<file path="config.mk">
export PLATFORM = asap7
export DESIGN_NAME = barrel_shift_pipe
export DESIGN_NICKNAME = d
export VERILOG_FILES = /design/src/rtl/shift_pkg.sv /design/src/rtl/barrel_shift_core.sv /design/src/rtl/barrel_shift_pipe.sv
export SDC_FILE = /design/constraint.sdc
export NUM_CORES = 1
export LEC_CHECK = 0
export BUFFER_PORTS_ARGS = -buffer_cell BUFx2_ASAP7_75t_R
export CORE_MARGIN = 1.5
export CORE_UTILIZATION = 35
export CORNER = TC
export DETAILED_ROUTE_END_ITERATION = 10
export SYNTH_ARGS = -nofsm -noshare
export SYNTH_HDL_FRONTEND = slang
export SYNTH_HIERARCHICAL = 1
export SYNTH_MINIMUM_KEEP_SIZE = 0
export SYNTH_SLANG_ARGS = --single-unit
</file>
<file path="constraint.sdc">
# times in ps, capacitances in fF
create_clock -name clk -period 525 [get_ports clk]
set_input_delay 52.5 -clock clk [delete_from_list [all_inputs] [get_ports clk]]
set_output_delay 52.5 -clock clk [all_outputs]
set_load 2 [all_outputs]
</file>
<file path="src/rtl/shift_pkg.sv">
// Shared definitions for the barrel shifter: mode encodings and default operand width.
package shift_pkg;

    localparam int DEF_WIDTH = 8;

    typedef enum logic [1:0] {
        MODE_SHL = 2'b00,
        MODE_SHR = 2'b01,
        MODE_SAR = 2'b10,
        MODE_ROL = 2'b11
    } shift_mode_e;

endpackage

</file>
<file path="src/rtl/barrel_shift_core.sv">
// Combinational multi-mode barrel shifter built as log2(WIDTH) conditional shift stages.
module barrel_shift_core
    import shift_pkg::*;
#(
    parameter int WIDTH = DEF_WIDTH,
    parameter int SHW   = $clog2(WIDTH)
) (
    input  logic [WIDTH-1:0] a,
    input  logic [SHW-1:0]   s,
    input  logic [1:0]       mode,
    output logic [WIDTH-1:0] y
);

    logic [WIDTH-1:0] x;

    // Stage k shifts by 2**k when bit k of the amount is set; the stages compose to any amount.
    always_comb begin
        x = a;
        for (int k = 0; k < SHW; k++) begin
            if (s[k]) begin
                case (mode)
                    MODE_SHL: x = x << (1 << k);
                    MODE_SHR: x = x >> (1 << k);
                    MODE_SAR: x = WIDTH'($signed(x) >>> (1 << k));
                    MODE_ROL: x = (x << (1 << k)) | (x >> (WIDTH - (1 << k)));
                    default:  x = x;
                endcase
            end
        end
        y = x;
    end

endmodule

</file>
<file path="src/rtl/barrel_shift_pipe.sv">
// Two-stage handshaked pipeline around barrel_shift_core: S1 captures the request,
// S2 holds the shifted result and zero flag; op_count tallies accepted requests.
module barrel_shift_pipe
    import shift_pkg::*;
#(
    parameter int WIDTH = DEF_WIDTH,
    parameter int SHW   = $clog2(WIDTH),
    parameter int CNTW  = 16
) (
    input  logic             clk,
    input  logic             rst,
    input  logic             in_valid,
    output logic             in_ready,
    input  logic [WIDTH-1:0] in_data,
    input  logic [SHW-1:0]   in_shamt,
    input  logic [1:0]       in_mode,
    output logic             out_valid,
    input  logic             out_ready,
    output logic [WIDTH-1:0] out_data,
    output logic             out_zero,
    output logic [CNTW-1:0]  op_count
);

    logic             v1;
    logic [WIDTH-1:0] d1;
    logic [SHW-1:0]   sh1;
    logic [1:0]       m1;
    logic             v2;
    logic             ready1;
    logic             ready2;
    logic             accept;
    logic [WIDTH-1:0] core_y;

    // Handshake: a transfer happens on a rising edge where valid && ready; a stage may
    // load whenever it is empty or its contents leave in the same cycle. in_ready never
    // depends on in_valid, and out_valid never depends on out_ready.
    assign ready2    = !v2 || out_ready;
    assign ready1    = !v1 || ready2;
    assign in_ready  = ready1;
    assign accept    = in_valid && ready1;
    assign out_valid = v2;

    barrel_shift_core #(
        .WIDTH (WIDTH),
        .SHW   (SHW)
    ) u_core (
        .a    (d1),
        .s    (sh1),
        .mode (m1),
        .y    (core_y)
    );

    always_ff @(posedge clk) begin
        if (rst) begin
            v1       <= 1'b0;
            d1       <= '0;
            sh1      <= '0;
            m1       <= '0;
            v2       <= 1'b0;
            out_data <= '0;
            out_zero <= 1'b0;
            op_count <= '0;
        end else begin
            if (ready1) begin
                v1 <= accept;
                if (accept) begin
                    d1  <= in_data;
                    sh1 <= in_shamt;
                    m1  <= in_mode;
                end
            end
            // Result registers only move on a real transfer so a stalled or idle
            // output keeps its last value.
            if (ready2) begin
                v2 <= v1;
                if (v1) begin
                    out_data <= core_y;
                    out_zero <= (core_y == '0);
                end
            end
            if (accept) begin
                op_count <= op_count + CNTW'(1);
            end
        end
    end

endmodule

</file>
==> flow_summary.ini <==
[routing]
viasPerCell = 6.45
dr_wl_m3_um = 316
drt_iter0_drc = 74
wl_m4_um = 48
routed.top_layer = M5
post-route-drc-count = 0
wirelength_m2_um = 310
detail-route-antenna-nets = 0
drt-total-wl_um = 699
vias = 2659
first_pass_iters = 4
wl_per_cell_um = 1.70

[critical_path]
crit_family = simple AND/OR/NAND/NOR gates
cp-start-kind = register
crit_chain = INVx1, XNOR2x1, OR3x1, AND5x1, OR4x1, OA211x2, OA22x2, OR4x1, OR5x1, INVx1, OA211x2
cpPeakStageDelay_ps = 58
r2r_start = m1[0]$_SDFFE_PP0P_
required_ps = 569
worstPathMaxFanout = 10
crit_path_start = m1[0]$_SDFFE_PP0P_
rrSetupSlack_ps = 73
cp.buffers_inverters = 2
critPathKind = register to register
r2r-end = out_zero$_SDFFE_PP0P_
slowest_stage = DFFHQNx1
rr_worst_depth = 11
cp-end-kind = register
crit_arrival_ps = 496

[synth]
synthArstFlopShare_pct = 0
syn_nets = 320
synth_most_common_cell = INVx1
synth_area_leader_cell = DFFHQNx1
synth_seq_area_share_pct = 32.4
synth_ff_type = DFFHQNx1
syn_avg_cell_area_sq_um = 0.119
synthTopCellsByCount = 53 x INVx1, 40 x DFFHQNx1, 29 x OA211x2
yosys_warnings = 33
netlist_instances = 303
synth.cell_area_sq_um = 36.0
yosys-top-cells-area = DFFHQNx1 32%, OA211x2 9.4%, INVx1 6.4%
yosysTopAreaCellShare_pct = 32.4
synthDistinctLibCells = 35
ys_ff_latch = 40

[pwr]
netSwitchingPower_uw = 65.1
vdd_drop_max_mv = 1.50
leakage_uw = 0.0347
switching_share_pct = 30.0
intPower_uw = 152
pwr-share-seq_pct = 44.8
p_comb_share_pct = 25.0
power_density_nw_per_um2 = 5310
p_clk_share_pct = 30.2

[floorplanning]
die_h_um = 13.1
fp.coreArea_sq_um = 101
dieArea_sq_um = 173
die_x_um = 13.1
rows = 37
start_util_pct = 35.7
io_pins = 44

[sta]
hold_violations = 0
finalCritPeriodShare_pct = 86.1
drv_slew = 0
finalSetupTns_ps = 0
fin_skew_ps = 5.88
fin_crit_ps = 452
worstMarginPinSlew_ps = 191
layout_setup_ws_ps = 73.2
rsz0062_at_grt = false
max_freq_mhz = 2210
relSlewSlack_pct = 40.2
finalSetupViolCount = 0

[clock_network]
hold_buffers = 0
numCtsBuffers = 5
cts_resized = 0
cts-root-buf = BUFx2
clock-sinks = 40
h-tree-depth = 2
cts_tree = done
path_clk_slew_ps = 44
cts_max_path_buffers = 2
cts_setup_buffers = 0
clk_latency_ps = 58

[grt]
grt_pass1_vias = 2359
overflow = 0
grt.total_usage_pct = 4.77
grt_max_degree = 34
grt_pass1_wl_mm = 1.12

[hold_path]
hp-class = input port to register
hold_depth = 2
holdPathEnd = v1$_SDFFE_PP0P_
hold_start = in_valid

[place]
place.port_buffers = 43
gp_congestion = 0.547
dp_slack_ps = 82.7
dpl.hpwl_um = 525

[cells_and_area]
antennaDiodeCount = 0
drive_above_1_share_pct = 38.8
syn_to_final_growth_pct = 13.4
nNetsFinal = 354

[flow_run]
maxCapViolCount = 0

[run_status]
status = finished, final reports clean
-- sequential cells by signal, summed over array words and instances (netlist names) --
name	cells
op_count	16
d1	8
out_data	8
sh1	3
m1	2
out_valid	1
out_zero	1
v1	1
-- per-layer routing --
layer,up-vias,track usage (%)
M1,1107,-
M2,1419,11.4
M3,109,8.61
M4,24,1.85
M5,0,1.53
M6,0,0
M7,-,0
-- logic make-up after synthesis --
logic type / count (synthesis) / synth area share, %
buffers and inverters: 70 / 10.7
xor gates and xnor gates: 6 / 2.71
DFF: 40 / 32.4
AOI/OAI and AO/OA: 77 / 26.0
and+or+nand+nor: 110 / 28.2
-- through the flow --
step	std cells	hold slack (ps)	utilization (%)	instance area, sq um	power (uW)
finish	412	17.8	40.5	40.8	217
global route	412	14.6	40.5	40.8	223
CTS	412	16.6	40.5	40.8	218
detailed placement	404	65.4	39.5	39.8	155
global placement	404	65.2	39.5	39.8	155
floorplan	303	61.0	-	36.0	148
-- how the worst max path moves through the flow --
stage                                  endpoint  slack [ps]  cells after the start
after global placement    out_zero$_SDFFE_PP0P_          89                     11
after floorplan           out_zero$_SDFFE_PP0P_         110                     12
final                     out_zero$_SDFFE_PP0P_          73                     11
after CTS                 out_zero$_SDFFE_PP0P_          77                     11
after detailed placement  out_zero$_SDFFE_PP0P_          83                     11
after global routing      out_zero$_SDFFE_PP0P_          60                     11
-- cell usage in the layout, fill, tap and decap left out, drive strengths merged, types with 6 or more instances in the layout --
| cell type | synthesis | routed |
|---|---|---|
| DFFHQN | 40 | 40 |
| OA211 | 29 | 29 |
| NAND2 | 19 | 19 |
| OAI21 | 9 | 9 |
| OR2 | 12 | 12 |
| INV | 53 | 55 |
| OA21 | 6 | 6 |
| BUF | 17 | 50 |
| OR3 | 25 | 25 |
| AND3 | 13 | 13 |
| OR4 | 12 | 12 |
| AND2 | 14 | 14 |
| NOR2 | 9 | 9 |
| AO21 | 12 | 12 |
-- power groups by stage --
stage / logic [uW] / clock network (uW) / registers [uW]
finish: 54.2 / 65.5 / 97.2
global route: 56.9 / 69.0 / 97.5
CTS: 54.1 / 66.8 / 97.2
detailed placement: 53.9 / 0 / 101
global placement: 53.9 / 0 / 101
floorplan: 47.4 / 0 / 101
-- area by class of cell --
cell class,instances,area (sq um)
flip-flops and latches,40,11.7
repair buffers,44,3.22
clock buffers,6,0.802
multi-input cells,193,20.5
clock inverters,2,0.190
inverters,53,2.32
fillers,548,60.0
well taps,74,2.16
Power figures use the tool's default switching activity.
